`src/rtl/fetch_pkg.sv`:
```
// Shared types and constants for the DRAM read-fetch engine.
// Holds the fetch FSM state encoding and FIFO pointer-width helpers.
package fetch_pkg;

    typedef enum logic [1:0] {
        IDLE  = 2'd0,
        ISSUE = 2'd1,
        DRAIN = 2'd2
    } fetch_state_t;

    localparam int FIFO_DEPTH_DEF = 4;

    // Pointer width for a power-of-two FIFO; at least 1 bit.
    function automatic int fifo_ptr_w(input int depth);
        return (depth > 1) ? $clog2(depth) : 1;
    endfunction

    localparam int FIFO_PTR_W = $clog2(FIFO_DEPTH_DEF);

endpackage

```
`src/rtl/fetch_fifo.sv`:
```
// Synchronous return-data FIFO for dram_rd_fetch (power-of-two DEPTH).
// Ports: clk, srst, push/din, pop/dout, full, empty, count.
module fetch_fifo
    import fetch_pkg::*;
#(
    parameter int  WIDTH = 32,
    parameter int  DEPTH = 4,
    localparam int PW    = fifo_ptr_w(DEPTH)
) (
    input  logic             clk,
    input  logic             srst,
    input  logic             push,
    input  logic [WIDTH-1:0] din,
    input  logic             pop,
    output logic [WIDTH-1:0] dout,
    output logic             full,
    output logic             empty,
    output logic [PW:0]      count
);

    logic [WIDTH-1:0] mem [DEPTH];
    logic [PW-1:0]    wr_ptr;
    logic [PW-1:0]    rd_ptr;
    logic [PW:0]      cnt;
    logic             do_push;
    logic             do_pop;

    assign empty   = (cnt == '0);
    assign full    = (cnt == (PW+1)'(DEPTH));
    assign count   = cnt;
    assign do_pop  = pop && !empty;
    // A push into a full FIFO is legal when a pop frees a slot.
    assign do_push = push && (!full || do_pop);
    assign dout    = empty ? '0 : mem[rd_ptr];

    always_ff @(posedge clk) begin
        if (srst) begin
            wr_ptr <= '0;
            rd_ptr <= '0;
            cnt    <= '0;
        end else begin
            if (do_push)
                wr_ptr <= wr_ptr + PW'(1);
            if (do_pop)
                rd_ptr <= rd_ptr + PW'(1);
            case ({do_push, do_pop})
                2'b10:   cnt <= cnt + (PW+1)'(1);
                2'b01:   cnt <= cnt - (PW+1)'(1);
                default: cnt <= cnt;
            endcase
        end
    end

    always_ff @(posedge clk) begin
        if (do_push)
            mem[wr_ptr] <= din;
    end

endmodule

```
`src/rtl/dram_rd_fetch.sv`:
```
// DRAM read-fetch engine: issues req_len word reads from req_base and
// streams the returned words to a valid/ready consumer via a FIFO.
// Ports: req_* (request), dram_* (read strobe/addr, 1-cycle return),
// out_* (stream, out_last on final word), busy, done (1-cycle pulse).
// Macro DRAM_RD_FETCH_STRIDE_EN adds ROW_STRIDE and req_cols for
// 2-D (row/column) addressing; default build is linear addressing.
module dram_rd_fetch
    import fetch_pkg::*;
#(
    parameter int DATA_WIDTH = 32,
    parameter int ADDR_WIDTH = 18,
    parameter int LEN_WIDTH  = 12,
    parameter int FIFO_DEPTH = 4
`ifdef DRAM_RD_FETCH_STRIDE_EN
    ,
    parameter int ROW_STRIDE = 32
`endif
) (
    input  logic                  clk,
    input  logic                  srst,
    input  logic                  req_valid,
    output logic                  req_ready,
    input  logic [ADDR_WIDTH-1:0] req_base,
    input  logic [LEN_WIDTH-1:0]  req_len,
`ifdef DRAM_RD_FETCH_STRIDE_EN
    input  logic [LEN_WIDTH-1:0]  req_cols,
`endif
    output logic                  dram_en_rd,
    output logic [ADDR_WIDTH-1:0] dram_addr_rd,
    input  logic                  dram_valid,
    input  logic [DATA_WIDTH-1:0] dram_data,
    output logic                  out_valid,
    input  logic                  out_ready,
    output logic [DATA_WIDTH-1:0] out_data,
    output logic                  out_last,
    output logic                  busy,
    output logic                  done
);

    localparam int PW = fifo_ptr_w(FIFO_DEPTH);
    localparam logic [PW+1:0] DEPTH_C = (PW+2)'(FIFO_DEPTH);

    fetch_state_t state_q;
    fetch_state_t state_d;

    logic [LEN_WIDTH-1:0]  len_q;
    logic [LEN_WIDTH-1:0]  issue_cnt_q;
    logic [LEN_WIDTH-1:0]  pop_cnt_q;
    logic                  inflight_q;
    logic                  done_q;
    logic [ADDR_WIDTH-1:0] rd_addr;
    logic                  accept;
    logic                  rd_en;
    logic                  last_issue;
    logic                  last_word;
    logic                  push;
    logic                  pop;
    logic                  fifo_full;
    logic                  fifo_empty;
    logic [PW:0]           fifo_count;
    logic [PW+1:0]         occupancy;

    // Occupancy counts the read whose data lands this cycle, so a new
    // read is only issued when its return is guaranteed a slot.
    assign occupancy  = {1'b0, fifo_count} + (PW+2)'(inflight_q);
    assign accept     = req_valid && req_ready;
    assign last_issue = rd_en && (issue_cnt_q + LEN_WIDTH'(1) == len_q);
    assign last_word  = (pop_cnt_q + LEN_WIDTH'(1) == len_q);
    // Only returns of reads issued since reset are accepted, which
    // drops a stale beat arriving just after a mid-request reset.
    assign push       = dram_valid && inflight_q;
    assign pop        = out_valid && out_ready;

    always_ff @(posedge clk) begin
        if (srst)
            state_q <= IDLE;
        else
            state_q <= state_d;
    end

    always_comb begin
        state_d = state_q;
        case (state_q)
            IDLE:    if (accept && req_len != '0) state_d = ISSUE;
            ISSUE:   if (last_issue) state_d = DRAIN;
            DRAIN:   if (pop && out_last) state_d = IDLE;
            default: state_d = IDLE;
        endcase
    end

    always_comb begin
        req_ready    = (state_q == IDLE) && !srst;
        busy         = (state_q != IDLE);
        rd_en        = (state_q == ISSUE) && (occupancy < DEPTH_C);
        dram_en_rd   = rd_en;
        dram_addr_rd = rd_en ? rd_addr : '0;
        out_valid    = !fifo_empty;
        out_last     = out_valid && busy && last_word;
        done         = done_q;
    end

    always_ff @(posedge clk) begin
        if (srst) begin
            len_q       <= '0;
            issue_cnt_q <= '0;
            pop_cnt_q   <= '0;
            inflight_q  <= 1'b0;
            done_q      <= 1'b0;
        end else begin
            inflight_q <= rd_en;
            done_q     <= (accept && req_len == '0) || (pop && out_last);
            if (accept) begin
                len_q       <= req_len;
                issue_cnt_q <= '0;
                pop_cnt_q   <= '0;
            end else begin
                if (rd_en)
                    issue_cnt_q <= issue_cnt_q + LEN_WIDTH'(1);
                if (pop)
                    pop_cnt_q <= pop_cnt_q + LEN_WIDTH'(1);
            end
        end
    end

`ifdef DRAM_RD_FETCH_STRIDE_EN
    logic [ADDR_WIDTH-1:0] row_q;
    logic [LEN_WIDTH-1:0]  col_q;
    logic [LEN_WIDTH-1:0]  cols_q;

    always_ff @(posedge clk) begin
        if (srst) begin
            row_q  <= '0;
            col_q  <= '0;
            cols_q <= '0;
        end else if (accept) begin
            row_q  <= req_base;
            col_q  <= '0;
            cols_q <= req_cols;
        end else if (rd_en) begin
            // >= keeps a zero column count from running away.
            if (col_q + LEN_WIDTH'(1) >= cols_q) begin
                col_q <= '0;
                row_q <= row_q + ADDR_WIDTH'(ROW_STRIDE);
            end else begin
                col_q <= col_q + LEN_WIDTH'(1);
            end
        end
    end

    assign rd_addr = row_q + ADDR_WIDTH'(col_q);
`else
    logic [ADDR_WIDTH-1:0] addr_q;

    always_ff @(posedge clk) begin
        if (srst)
            addr_q <= '0;
        else if (accept)
            addr_q <= req_base;
        else if (rd_en)
            addr_q <= addr_q + ADDR_WIDTH'(1);
    end

    assign rd_addr = addr_q;
`endif

    always_ff @(posedge clk) begin
        if (!srst)
            assert (!(push && fifo_full));
    end

    fetch_fifo #(
        .WIDTH (DATA_WIDTH),
        .DEPTH (FIFO_DEPTH)
    ) u_fifo (
        .clk   (clk),
        .srst  (srst),
        .push  (push),
        .din   (dram_data),
        .pop   (pop),
        .dout  (out_data),
        .full  (fifo_full),
        .empty (fifo_empty),
        .count (fifo_count)
    );

endmodule

```
`config.mk`:
```
export PLATFORM = ihp-sg13g2
export DESIGN_NAME = dram_rd_fetch
export DESIGN_NICKNAME = d
export VERILOG_FILES = /design/src/rtl/fetch_pkg.sv /design/src/rtl/fetch_fifo.sv /design/src/rtl/dram_rd_fetch.sv
export SDC_FILE = /design/constraint.sdc
export NUM_CORES = 1
export LEC_CHECK = 0
export ABC_AREA = 1
export BUFFER_PORTS_ARGS = -buffer_cell sg13g2_buf_2
export CORE_UTILIZATION = 55
export DETAILED_ROUTE_END_ITERATION = 12
export PLACE_DENSITY = 0.8
export SETUP_SLACK_MARGIN = 0.02
export SYNTH_ARGS = -nofsm -noshare
export SYNTH_HDL_FRONTEND = slang
export SYNTH_HIERARCHICAL = 1
export SYNTH_SLANG_ARGS = --single-unit
export TNS_END_PERCENT = 20
```
`constraint.sdc`:
```
create_clock -name clk -period 2.5 [get_ports clk]
set_input_delay 0.375 -clock clk [delete_from_list [all_inputs] [get_ports clk]]
set_output_delay 0.375 -clock clk [all_outputs]
set_load 0.02 [all_outputs]
```
# --- Yosys cells after proc, flatten, opt, wreduce, memory -nomap -nowiden ---
# Memories as Yosys holds them, arrays and structs flattened. A register that Yosys moved wholly into a read port is not among the register bits.
# Index checks and enable logic that the tools add are counted.
classes:
  n_lt_le_gt_ge: 1
  eq_ne: 10
  n_reduce_logical: 27
  muxes: 13
  add_sub_neg: 8
op_table:
  columns: ["op", "n"]
  rows:
  - ["$mux W18", 3]
  - ["$mux W32", 1]
  - ["$add A12 B1 Y12 const B", 2]
  - ["$eq A12 B12 Y1", 2]
  - ["$add A18 B1 Y18 const B", 1]
  - ["$logic_and A1 B1 Y1", 13]
  - ["$logic_not A12 Y1", 1]
  - ["$reduce_bool A12 Y1", 1]
  - ["$mux W2", 5]
  - ["$ne A2 B2 Y1 const B", 3]
  - ["$pmux W2 S3", 1]
  - ["$pmux W3 S2", 1]
  - ["$reduce_bool A2 Y1", 3]
  - ["$add A2 B1 Y2 const B", 2]
  - ["$add A3 B1 Y4", 1]
  - ["$eq A2 B1 Y1 const B", 2]
  - ["$eq A2 B2 Y1 const B", 2]
  - ["$lt A4 B3 Y1 const B", 1]
  - ["$add A3 B1 Y3 const B", 1]
  - ["$eq A3 B3 Y1 const B", 1]
  - ["$logic_not A1 Y1", 3]
  - ["$logic_not A3 Y1", 1]
  - ["$reduce_and A3 Y1", 1]
  - ["$sub A3 B1 Y3 const B", 1]
  - ["4 further kinds", 6]
totals:
  n_memories: 1
  ramBits: 128
  regBits: 65
mem_list:
  columns: ["memory", "words", "word_bits", "read_ports", "rd_ports_with_merged_regs", "write_ports", "line", "text"]
  rows:
  - ["u_fifo.mem", 4, 32, 1, 1, 1, "fetch_fifo.sv:21", "logic [WIDTH-1:0] mem [DEPTH];"]

# --- Longest topological paths before layout ---
# Gate-level depths: netlist (run 1).
depth:
  word_depth: 8
  ltp_mapped: 20
  ltp_nobuf: 19

# --- By module ---
# The synthesis (run 1) kept the hierarchy.
by_module_without_submodules:
  columns: ["module", "area_per_inst_um2", "cells_per_inst", "n_inst"]
  rows:
  - ["fetch_fifo", 12855.0, 755, 1]
  - ["dram_rd_fetch", 6475.4, 475, 1]

# --- Worst setup path before layout (run 1) ---
# OpenSTA, ideal clock, no wires.
synth_timing:
  path_type: "reg-to-reg"
  startpoint: "reg u_fifo.cnt[0], in the netlist u_fifo/count[0]"
  endpoint: "mem u_fifo.mem[3][11]"
  required_time_ps: 2374
  synth_period_minus_slack_ps: 1882
  n_path_buf: 4
  setup_slack_ps: 618
  arrival_time_ps: 1756
  path_stages_with_launch: 17
  cell_sequence: "dfrbpq_1 nor2_2 nand2_1 inv_1 buf_1 inv_1 nand2_1 inv_4 buf_1 inv_1 nand3_1 nand2_2 nor2_2 nand2_2 buf_16 buf_8 o21ai_1"
synth_via:
  elab_chain_len: 8
  elab_cells_between_ends: 10
  classes_between: "eq/ne: 1; mux: 2; reduce/logical: 7"
synth_rtl:
  columns: ["element", "line", "text"]
  rows:
  - ["start: declaration", "fetch_fifo.sv:24", "logic [PW:0] cnt;"]
  - ["start signal: assignment", "fetch_fifo.sv:47", "2'b10: cnt <= cnt + (PW+1)'(1);"]
  - ["start signal: assignment", "fetch_fifo.sv:48", "2'b01: cnt <= cnt - (PW+1)'(1);"]
  - ["start signal: assignment", "fetch_fifo.sv:49", "default: cnt <= cnt;"]
  - ["$logic_not A3 Y1", "fetch_fifo.sv:28", "assign empty = (cnt == '0);"]
  - ["named net fifo_empty", "dram_rd_fetch.sv:59", "logic fifo_empty;"]
  - ["$logic_not A1 Y1", "dram_rd_fetch.sv:97", "out_valid = !fifo_empty;"]
  - ["named net out_valid", "dram_rd_fetch.sv:32", "output logic out_valid,"]
  - ["$logic_and A1 B1 Y1", "dram_rd_fetch.sv:72", "assign pop = out_valid && out_ready;"]
  - ["named net pop", "dram_rd_fetch.sv:57", "logic pop;"]
  - ["$logic_and A1 B1 Y1", "fetch_fifo.sv:31", "assign do_pop = pop && !empty;"]
  - ["$logic_or A1 B1 Y1", "fetch_fifo.sv:33", "assign do_push = push && (!full || do_pop);"]
  - ["$logic_and A1 B1 Y1", "fetch_fifo.sv:33", null]
  - ["$mux W1", "fetch_fifo.sv:55", "if (do_push)"]
  - ["$mux W1 (not written as such)", "fetch_fifo.sv:56", "mem[wr_ptr] <= din;"]
  - ["end: declaration", "fetch_fifo.sv:21", null]
# The timed path passes the listed nets, and every way through them passes these cells.

# --- Worst setup path in the final report (run 1) ---
layout_timing:
  startpoint: "reg pop_cnt_q[0]"
  endpoint: "out out_last"
layout_via:
  elab_chain_len: 3
layout_rtl:
  columns: ["element", "line", "text"]
  rows:
  - ["start: declaration", "dram_rd_fetch.sv:48", "logic [LEN_WIDTH-1:0] pop_cnt_q;"]
  - ["start signal: assignment", "dram_rd_fetch.sv:120", "pop_cnt_q <= pop_cnt_q + LEN_WIDTH'(1);"]
  - ["$add A12 B1 Y12", "dram_rd_fetch.sv:68", "assign last_word = (pop_cnt_q + LEN_WIDTH'(1) == len_q);"]
  - ["$eq A12 B12 Y1", "dram_rd_fetch.sv:68", null]
  - ["$logic_and A1 B1 Y1", "dram_rd_fetch.sv:98", "out_last = out_valid && busy && last_word;"]
  - ["end: declaration", "dram_rd_fetch.sv:35", "output logic out_last,"]
# No other way between the ends.

==> summary.md, run 1 <==
| Metric | Value |
|---|---|
| Worst Path Class, Setup | flip-flop to primary output |
| DR pass1 iterations | 4 |
| Max clock buf depth | 3 |
| Initial antenna violation count | 0 |
| Average size of a mapped cell | ~16 um^2 |
| Crit-path cells | nand3_1, nor2_2, nand3_1, nor3_2, nand3_1, nor2_2, xnor2_1, xnor2_1, and2_1, buf_2 |
| Final hold vios | 0 |
| Metal4 WL | ~1000 um |
| Initial DRC Count | between 500 and 600 |
| Cell area after synthesis | between 15000 and 20000 um^2 |
| Fin nets | approximately 1.7k |
| Clock root cell | buf_8 |
| Vias in the first global route | roughly 9k |
| Num CTS Buffers | between 40 and 50 |
| RD Place Congestion | 0.5552 |
| Setup TNS | 0 ns |
| Yosys Warn Count | 4 |
| Outcome | finished, violations left |
| Placed inst area | between 20000 and 25000 um^2 |
| Worst-Margin Slew | approximately 0.40 ns |
| Startpoint Class | flip-flop |
| Reg2Reg Launch Point | u_fifo/count[0] |
| Area grow syn2layout | 17.57% |
| Failing checks | max-fanout violations |
| Crit path largest cell delay | between 0.2 and 0.25 ns |
| Syn Inst Count | 1229 |
| Hold Worst Slack | 0.1795 ns |
| Final HPWL DP | 26310 um |
| Hold EP | addr_q[9] |
| Num tapcells | 0 |
| Max-fanout violation count | 1 |
| Final design utilization | 0.6568 |
| DRC errors left | 0 |
| Worst Path Max Fanout | 6 |
| PortBufs | 122 |
| Most used cell, CP | nand3_1 |
| Commonest cells after routing, fill and taps aside | o21ai_1, tiehi, dfrbpq_1 |
| Final setup viols | 0 |
| Clock latency on the worst-skew pair | between 0.3 and 0.4 ns |
| R2R Path End | u_fifo/mem[0][23] |
| Core area | 34580 um^2 |
| Clock-pin slew on the worst setup and hold paths | 0.03 ns |
| Commonest non-fill, non-tap cell in the layout | o21ai_1 |
| Metal2 WL | approximately 18000 um |
| Worst EP required | between 2 and 2.5 ns |
| Lkg Pwr | 868.4 nW |
| Hold depth | 3 |
| Die height | ~220 um |
| Largest net degree at the start of global routing | 17 |
| Die Wd | ~220 um |
| Final wirelength | ~34000 um |
| ANT cells | 0 |
| Final Cycle Share | 0.9442 |
| GR Overflow Total | 0 |
| Total Routing Usage GR | 0.09147 |
| Final min period | roughly 2.4 ns |
| Top delay family on crit path | simple AND/OR/NAND/NOR gates |
| CTS tree | done |
| Skew final | ~0.0093 ns |
| I/O pin total | 123 |
| Share of cells above drive strength 1 | 0.1877 |
| Clock sink count | between 150 and 200 |
| CTS HTree Levels | 5 |
| Design Area, Final | roughly 23000 um^2 |
| Critical-path top delay cell | dfrbpq_2 |
| Worst rel slew slack | 0.8413 |
| Critical path buffer and inverter count | 1 |
| Cell count of the worst reg-to-reg path | 14 |
| Std-Cell Rows | around 50 |
| FF-to-FF setup slack | about 0.55 ns |
| Worst vdd ir | 0.008764 V |
| Via Count | a little under 9k |
| Hold wc startpoint | req_base[9] |
| Drt wl/cell | between 20 and 25 um |
| Arr. time, crit path | about 2.0 ns |
| Fin. max-slew vios | 0 |
| Crit. End Element | primary output |
| Wire length on Metal3 | around 15000 um |
| Pwr dens | between 300 and 400 nW/um^2 |
| Fmax | around 0.42 GHz |
| Class of the worst hold path | input pin to flip-flop |
| First-pass GRT wire length | roughly 54000 um |
| Max-cap violations | 0 |
| Starting Density | 0.5587 |
| Vias per inst | between 5 and 6 |
| Die ar. | between 40000 and 50000 um^2 |
| ANT nets after route | 0 |
## worst register-to-register path, stage by stage (launching register included)
cell      delay [ns]
dfrbpq_1        0.22
nor2_2          0.07
nand2_1         0.05
inv_1           0.05
inv_1           0.08
nand2_1         0.23
inv_4           0.05
inv_1           0.03
nand3_1         0.07
nand2_2         0.09
inv_2           0.05
nand3_1         0.33
buf_4           0.20
buf_1           0.17
o21ai_1         0.13
## how the worst max path moves through the flow
stage	start	depth (start not counted)	to	slack, ns
floorplan	u_fifo/count[0]	16	u_fifo/mem[3][11]	0.63
CTS	pop_cnt_q[0]	10	out_last	0.02
finish	pop_cnt_q[0]	10	out_last	0.14
global route	pop_cnt_q[0]	10	out_last	-0.01
global placement	pop_cnt_q[0]	10	out_last	0.54
detailed placement	pop_cnt_q[0]	10	out_last	0.44
## layer usage
metal   GRT usage  part of all wire
Metal5          0           0.00047
Metal4  0.0004433             0.030
Metal3     0.1432              0.43
Metal2     0.2310              0.54
## what timing repair did
item	in CTS	in global routing
hold buffers	0	0
endpoints found under the setup margin	0	1
setup buffers	0	5
hold endpoints to repair	0	0
gates resized for setup	0	2
## flip-flops by register name (all words and copies together) (netlist names), named ones only
| name | cells |
|---|---|
| u_fifo/mem | 128 |
| addr_q | 18 |
| issue_cnt_q | 12 |
| len_q | 12 |
| pop_cnt_q | 12 |
| u_fifo/count | 3 |
| state_q | 2 |
| u_fifo/rd_ptr | 2 |
| u_fifo/wr_ptr | 2 |
| done | 1 |
| inflight_q | 1 |
## through the flow
step	instances	power (mW)	setup WS, ns
2_1_floorplan	1422	5.539	0.6325
3_3_place_gp	1568	5.829	0.5382
3_5_place_dp	1568	5.861	0.4381
4_1_cts	1620	8.711	0.02116
5_1_grt	1625	8.979	-0.01084
6_report	1625	8.672	0.1395
## cell type report
cell class              instances  area [um^2]
flip-flops and latches        195         9556
fillers                      1743        11870
inverters                     142        782.0
clock buffers                  49         1504
multi-input cells             818         7590
tie cells                     195         1415
clock inverters                 3        16.33
repair buffers                223         1853
## where the power goes
group | internal [mW] | total, mW | switching [mW]
sequential | 4.65 | 4.79 | 0.142
combinational | 0.422 | 1.05 | 0.628
clock | 1.90 | 2.83 | 0.930
(Power assumes the default switching activity.)
==> run 2, diff against run 1 <==
CELL_PAD_IN_SITES_DETAIL_PLACEMENT = 1   (was not set)
CELL_PAD_IN_SITES_GLOBAL_PLACEMENT = 1   (was not set)
CORE_UTILIZATION = 46   (was 55)
PLACE_DENSITY = 0.85   (was 0.8)
SYNTH_HIERARCHICAL = not set   (was 1)
clock period = 2.2 ns   (was 2.5 ns; I/O delays follow)
==> run 2 against run 1 <==
Effect of this change:
- the run still ends with max-fanout violations unresolved
- global-route usage up 0.20 points
- sequential cell count stayed put
- clock-buffer cell count did not move
- sequential share of layout area is 1.1 points higher
- core utilization is 7.1 points lower
- largest cell class unchanged
==> summary.md, run 2 <==
| Metric | Value |
|---|---|
| Outcome | finished, violations left |
| Failing checks | max-fanout violations |
| Total of fill cells in the finished design | 2611 (+50%) |
| Yosys Warn Count | 1 (-3) |
| Most used cell, CP | nor2_2 |
| Number of distinct library cells after synthesis | 26 |
| Die Wd | 231.4 um (+4.0%) |
| Synth area leaders | dfrbpq_1, o21ai_1, nand2_1 |
| Worst-Margin Slew | 0.4522 ns (+0.05432 ns) |
| Primary FF master, synth | dfrbpq_1 |
| R2R Path End | state_q[0] |
| Final wirelength | 37830 um (+11%) |
| Largest register FFs | 128 (unchanged) |
| Pwr dens | 443.4 nW/um^2 (+16%) |
| Arr. time, crit path | 1.84 ns (-0.15 ns) |
| Metal4 WL | 715 um (-29%) |
| FF-to-FF setup slack | 0.17 ns (-0.38 ns) |
| Worst vdd ir | 0.007480 V (-15%) |
| Crit. End Element | primary output |
| Lkg Pwr | 922.8 nW (+6.3%) |
| Initial antenna violation count | 0 (unchanged) |
| Commonest cells after routing, fill and taps aside | o21ai_1, tiehi, dfrbpq_1 |
| Fin. max-slew vios | 0 (unchanged) |
| Std-Cell Rows | 51 (+4.1%) |
| Vias in the first global route | 9301 (+3.1%) |
| Commonest non-fill, non-tap cell in the layout | o21ai_1 |
| ANT nets after route | 0 (unchanged) |
| Via Count | 8679 (-1.7%) |
| Final HPWL DP | 28720 um (+9.1%) |
| First-pass GRT wire length | 60430 um (+11%) |
| Placed insts | 1512 (-3.6%) |
| GR Overflow Total | 0 (unchanged) |
| Fin cells | 1572 (-3.3%) |
| Critical path buffer and inverter count | 1 (unchanged) |
| Share of the synthesized area in the top cell type | 0.5385 |
| Power Total | 9.814 mW (+13%) |
| RSZ-0062 raised after global routing | true |
| Num CTS Buffers | 49 (unchanged) |
| Worst EP required | 1.87 ns (-0.25 ns) |
| Post-CTS Hold Buffers | 0 (unchanged) |
| Most flops, register | u_fifo.mem |
| Leading cell types by count after synthesis | o21ai_1, dfrbpq_1, nand2_1 |
| Crit. path cell count | 12 (+2) |
| Max-fanout violation count | 1 (unchanged) |
| CTS HTree Levels | 5 (unchanged) |
| Num tapcells | 0 (unchanged) |
| Largest net degree at the start of global routing | 17 (unchanged) |
| Starting Density | 0.4699 (-0.08881) |
| Crit path largest cell delay | 0.23 ns (about the same) |
| Crit path launch | pop_cnt_q[0] |
| Syn Inst Count | 1167 (-5.0%) |
| Vias per inst | 5.521 (+1.6%) |
| ANT cells | 0 (unchanged) |
| Area of the multi-input gates | 6985 um^2 (-8.0%) |
| Clock latency on the worst-skew pair | 0.38 ns (about the same) |
| Die ar. | 53530 um^2 (+8.2%) |
| Area leader, netlist | dfrbpq_1 |
| RD Place Congestion | 0.5337 (-3.9%) |
| Crit-path cells | nand4_1, nor2_2, nand2_2, nor2_2, nand2_2, nor2_2, nand2_2, nor2_2, xnor2_1, xnor2_1, and2_1, buf_8 |
| Total Routing Usage GR | 0.09343 (+0.001955) |
| Hold depth | 3 (unchanged) |
| Metal2 WL | 21200 um (+16%) |
| Worst Path Class, Setup | flip-flop to primary output |
| Cell area after synthesis | 17740 um^2 (-8.2%) |
| Critical-path top delay cell | dfrbpq_2 |
| Fin nets | 1638 (-3.1%) |
| Share of cells above drive strength 1 | 0.1291 (-0.05856) |
| Storage cell area | 9558 um^2 (about the same) |
| Die height | 231.4 um (+4.0%) |
| Initial DRC Count | 431 (-15%) |
| DRC errors left | 0 (unchanged) |
| Clock-pin slew on the worst setup and hold paths | 0.03 ns (about the same) |
| Worst Path Max Fanout | 8 (+2) |
| Final setup viols | 0 (unchanged) |
| Final Cycle Share | 0.9853 |
| Final design utilization | 0.5863 (-0.07053) |
| Skew final | 0.006511 ns (-0.002803 ns) |
| Max-cap violations | 0 (unchanged) |
| Top flop regs | u_fifo.mem x128, addr_q x18 |
| Startpoint Class | flip-flop |
| Setup TNS | 0 ns (unchanged) |
| Max clock buf depth | 3 (unchanged) |
| Clock root cell | buf_8 |
| Final hold vios | 0 (unchanged) |
| Area grow syn2layout | 24.78% |
| I/O pin total | 123 (unchanged) |
| Worst rel slew slack | 0.8197 (-0.02166) |
| Most common cell in the netlist | o21ai_1 |
| #FFs+latches synth | just under 200 |
| Register area share after synthesis | 0.5385 |
| PortBufs | 122 (unchanged) |
| Setup crit end | out_last |
| Clock sink count | 195 (unchanged) |
| Wire length on Metal3 | 15920 um (+9.2%) |
| Fmax | 0.4613 GHz |
| Class of the worst hold path | input pin to flip-flop |
| Average size of a mapped cell | 15.20 um^2 (-3.3%) |
| Final min period | 2.168 ns |
| Top delay family on crit path | simple AND/OR/NAND/NOR gates |
| CTS tree | done |
| Core area | 37750 um^2 (+9.2%) |
| Drt wl/cell | 24.07 um (+15%) |
| DR pass1 iterations | 4 (unchanged) |
| Cell count of the worst reg-to-reg path | 12 (-2) |
| Reg2Reg Launch Point | issue_cnt_q[0] |
-- run 2: what timing repair did --
| action | CTS | global route |
|---|---|---|
| setup buffers | 2 | 6 |
| hold endpoints to repair | 0 | 0 |
| pin swaps | 3 | 9 |
| setup endpoints to repair | 2 | 24 |
| gates resized for setup | 8 | 11 |
-- run 2: worst reg2reg max path, stage by stage, from the launching register on --
cell	delay [ns]
dfrbpq_1	0.24
nand3_1	0.17
nor2_1	0.16
nand3_1	0.18
nor2_1	0.14
nand2_1	0.12
nor2_1	0.17
nand3_1	0.18
xnor2_1	0.15
xnor2_1	0.12
nand3_1	0.16
nand2b_1	0.08
a21oi_1	0.06
-- run 2: power breakdown --
part / internal, mW / switching (mW)
clock: 2.16 / 1.09
sequential: 5.23 / 0.124
combinational: 0.454 / 0.759
-- run 2: cell families (layout without fill, tap and decap cells) --
logic type / count (synthesis) / after routing / synth area share
buffers and inverters: 198 / 409 / 0.06996
AOI/OAI and AO/OA: 337 / 337 / 0.1747
xor gates and xnor gates: 47 / 47 / 0.03846
DFF: 195 / 195 / 0.5385
other: 1 / 195 / 0.0004091
and+or+nand+nor: 389 / 389 / 0.1780
-- run 2: layout make-up --
class / instances / share of cell area
Tie cell: 195 / 0.06393
Timing Repair Buffer: 234 / 0.08967
Clock buffer: 49 / 0.06795
Clock inverter: 3 / 0.0007377
Sequential cell: 195 / 0.4318
Inverter: 123 / 0.03033
Multi-Input combinational cell: 773 / 0.3156
-- run 2: metrics by stage --
| step | hold slack, ns | worst slack (ns) | area [um^2] |
|---|---|---|---|
| after floorplan | 0.2657 | 0.4639 | 19150 |
| after global placement | 0.2748 | 0.2718 | 20490 |
| after detailed placement | 0.2787 | 0.1915 | 20490 |
| after CTS | 0.1111 | 0.01943 | 22050 |
| after global routing | 0.1126 | -0.1330 | 22140 |
| final | 0.1307 | 0.03243 | 22140 |
-- run 2: worst min path at each step --
| stage | end | from | slack, ns |
|---|---|---|---|
| 2_1_floorplan | u_fifo.mem[0][0] | u_fifo.mem[0][0] | 0.27 |
| 3_3_place_gp | u_fifo.mem[0][31] | u_fifo.mem[0][31] | 0.27 |
| 3_5_place_dp | u_fifo.mem[1][21] | u_fifo.mem[1][21] | 0.28 |
| 4_1_cts | len_q[11] | req_len[11] | 0.11 |
| 5_1_grt | len_q[10] | req_len[10] | 0.11 |
| 6_report | len_q[3] | req_len[3] | 0.13 |
-- run 2: layer usage --
metal | part of all wire | GRT usage
Metal4 | 0.019 | 0.0009730
Metal2 | 0.56 | 0.2434
Metal3 | 0.42 | 0.1405
Metal5 | 0 | 0
==> run 3, diff against run 2 <==
CORE_UTILIZATION = 50   (was 46)
CTS_CLUSTER_DIAMETER = 100   (was not set)
PLACE_DENSITY = 0.91   (was 0.85)
clock period = 2.7 ns   (was 2.2 ns; I/O delays follow)
==> run 3 against run 2 <==
Effect of this change:
- the flow still finishes with violations (max-fanout violations)
- sequential power decreased by 18%
- clock power decreased by 18%
- critical path depth unchanged
- routed wire length increased by 11%
- clock-buffer cell count unchanged
- sequential cell count unchanged
- cell count decreased by 0.76%
- largest cell class unchanged
- largest power group unchanged
==> summary.md, run 3 (same netlist as run 2, synthesis figures left out) <==
| Metric | Value |
|---|---|
| Outcome | finished, violations left |
| Failing checks | max-fanout violations |
| Skew final | 0.01347 ns (+0.006961 ns) |
| Worst Path Class, Setup | flip-flop to primary output |
| Wire length on Metal3 | 16710 um (+5.0%) |
| Max-cap violations | 0 (unchanged) |
| Largest net degree at the start of global routing | 17 (unchanged) |
| RD Place Congestion | 0.5468 (+2.5%) |
| Metal2 WL | 23610 um (+11%) |
| Clock sink count | 195 (unchanged) |
| Post-CTS Hold Buffers | 0 (unchanged) |
| Final design utilization | 0.6310 (+0.04467) |
| Arr. time, crit path | 2.07 ns (+0.23 ns) |
| Starting Density | 0.5103 (+0.04044) |
| Commonest cells after routing, fill and taps aside | o21ai_1, tiehi, dfrbpq_1 |
| Clock root cell | buf_8 |
| Fin. max-slew vios | 0 (unchanged) |
| Largest register FFs | 128 (unchanged) |
| Core area | 34760 um^2 (-7.9%) |
| Final Cycle Share | 0.9160 |
| Cell count of the worst reg-to-reg path | 12 (unchanged) |
| Initial DRC Count | 490 (+14%) |
| Metal4 WL | 1522 um (+110%) |
| Pwr dens | 367.0 nW/um^2 (-17%) |
| Final HPWL DP | 28800 um (+0.29%) |
| Num tapcells | 0 (unchanged) |
| Std-Cell Rows | 49 (-3.9%) |
| CTS HTree Levels | 5 (unchanged) |
| Area grow syn2layout | 23.65% |
| Total Routing Usage GR | 0.1115 (+0.01804) |
| Crit. End Element | primary output |
| DR pass1 iterations | 4 (unchanged) |
| Final min period | approximately 2.5 ns |
| Worst rel slew slack | 0.8403 (+0.02062) |
| GR Overflow Total | 0 (unchanged) |
| Most flops, register | u_fifo.mem |
| Worst EP required | 2.30 ns (+0.43 ns) |
| Via Count | 8980 (+3.5%) |
| Vias per inst | 5.756 (+4.3%) |
| Vias in the first global route | 9511 (+2.3%) |
| Initial antenna violation count | 0 (unchanged) |
| Worst vdd ir | 0.007231 V (-3.3%) |
| PortBufs | 122 (unchanged) |
| Hold depth | 3 (unchanged) |
| Die ar. | 49890 um^2 (-6.8%) |
| First-pass GRT wire length | 66060 um (+9.3%) |
| Num CTS Buffers | 49 (unchanged) |
| Die height | 223.4 um (-3.5%) |
| Die Wd | 223.4 um (-3.5%) |
| Worst-Margin Slew | 0.4005 ns (-0.05170 ns) |
| RSZ-0062 raised after global routing | false |
| Clock latency on the worst-skew pair | 0.38 ns (about the same) |
| I/O pin total | 123 (unchanged) |
| Worst Path Max Fanout | 5 (-3) |
| Top flop regs | u_fifo.mem x128, addr_q x18 |
| ANT nets after route | 0 (unchanged) |
| Max-fanout violation count | 1 (unchanged) |
| Clock-pin slew on the worst setup and hold paths | 0.03 ns (about the same) |
| Class of the worst hold path | input pin to flip-flop |
| Lkg Pwr | 738.7 nW (-20%) |
| Power Total | 8.049 mW (-18%) |
| CTS tree | done |
| Share of cells above drive strength 1 | 0.1141 (-0.01503) |
| Fmax | about 0.40 GHz |
| Setup TNS | 0 ns (unchanged) |
| DRC errors left | 0 (unchanged) |
| Final wirelength | 41840 um (+11%) |
| Fin nets | 1626 (-0.73%) |
| Final hold vios | 0 (unchanged) |
| Max clock buf depth | 3 (unchanged) |
| Drt wl/cell | 26.82 um (+11%) |
| Final setup viols | 0 (unchanged) |
| Crit path setup slack, layout | 0.2267 ns (+0.1943 ns) |
| Commonest non-fill, non-tap cell in the layout | o21ai_1 |
| Pre-CTS setup slack | 0.5775 ns (+0.3861 ns) |
| ANT cells | 0 (unchanged) |
| Startpoint Class | flip-flop |
run 3: what timing repair did:
| item | 4_1_cts | 5_1_grt |
|---|---|---|
| endpoints found under the hold margin | 0 | 0 |
| resized for setup | 0 | 1 |
| endpoints found under the setup margin | 0 | 1 |
| setup buffers | 0 | 2 |
run 3: worst paths after layout:
kind | slack, ns | endpoint | start
min | 0.22 | len_q[7] | req_len[7]
max reg2reg | 0.61 | state_q[0] | issue_cnt_q[0]
max | 0.23 | out_last | pop_cnt_q[1]
min reg2reg | 0.29 | u_fifo.mem[2][26] | u_fifo.mem[2][26]
run 3: layout make-up:
class                           count  area [um^2]
Fill cell                        2374        12830
Sequential cell                   195         9555
Multi-Input combinational cell    773         6938
Timing Repair Buffer              222         1836
Clock buffer                       49         1504
Tie cell                          195         1415
Inverter                          123        669.5
Clock inverter                      3        16.33
run 3: layer usage:
metal / vias to the layer above / part of all wire / track usage
Metal5: - / 0 / 0
Metal4: 0 / 0.036 / 0.004350
Metal3: 242 / 0.40 / 0.1594
Metal2: 4172 / 0.56 / 0.2979
Metal1: 4566 / - / -
run 3: metrics by stage:
stage,hold slack (ns),area [um^2],instances
floorplan,0.2657,19150,1361
global placement,0.2745,20400,1506
detailed placement,0.2795,20400,1506
CTS,0.1992,21920,1558
global route,0.1947,21930,1560
finish,0.2164,21930,1560
run 3: power breakdown:
group / switching, mW / internal, mW / total [mW]
combinational: 0.646 / 0.359 / 1.00
clock: 0.909 / 1.76 / 2.67
sequential: 0.113 / 4.26 / 4.37
run 3: critical path, cell delays in order (launching register included):
cell	delay, ns
dfrbpq_1	0.25
nand4_1	0.22
nor2_1	0.14
nand2_1	0.11
nor2_1	0.11
nand2_1	0.10
nor2_1	0.11
nand2_1	0.11
nor2_1	0.09
xnor2_1	0.13
xnor2_1	0.13
and2_1	0.11
buf_2	0.10
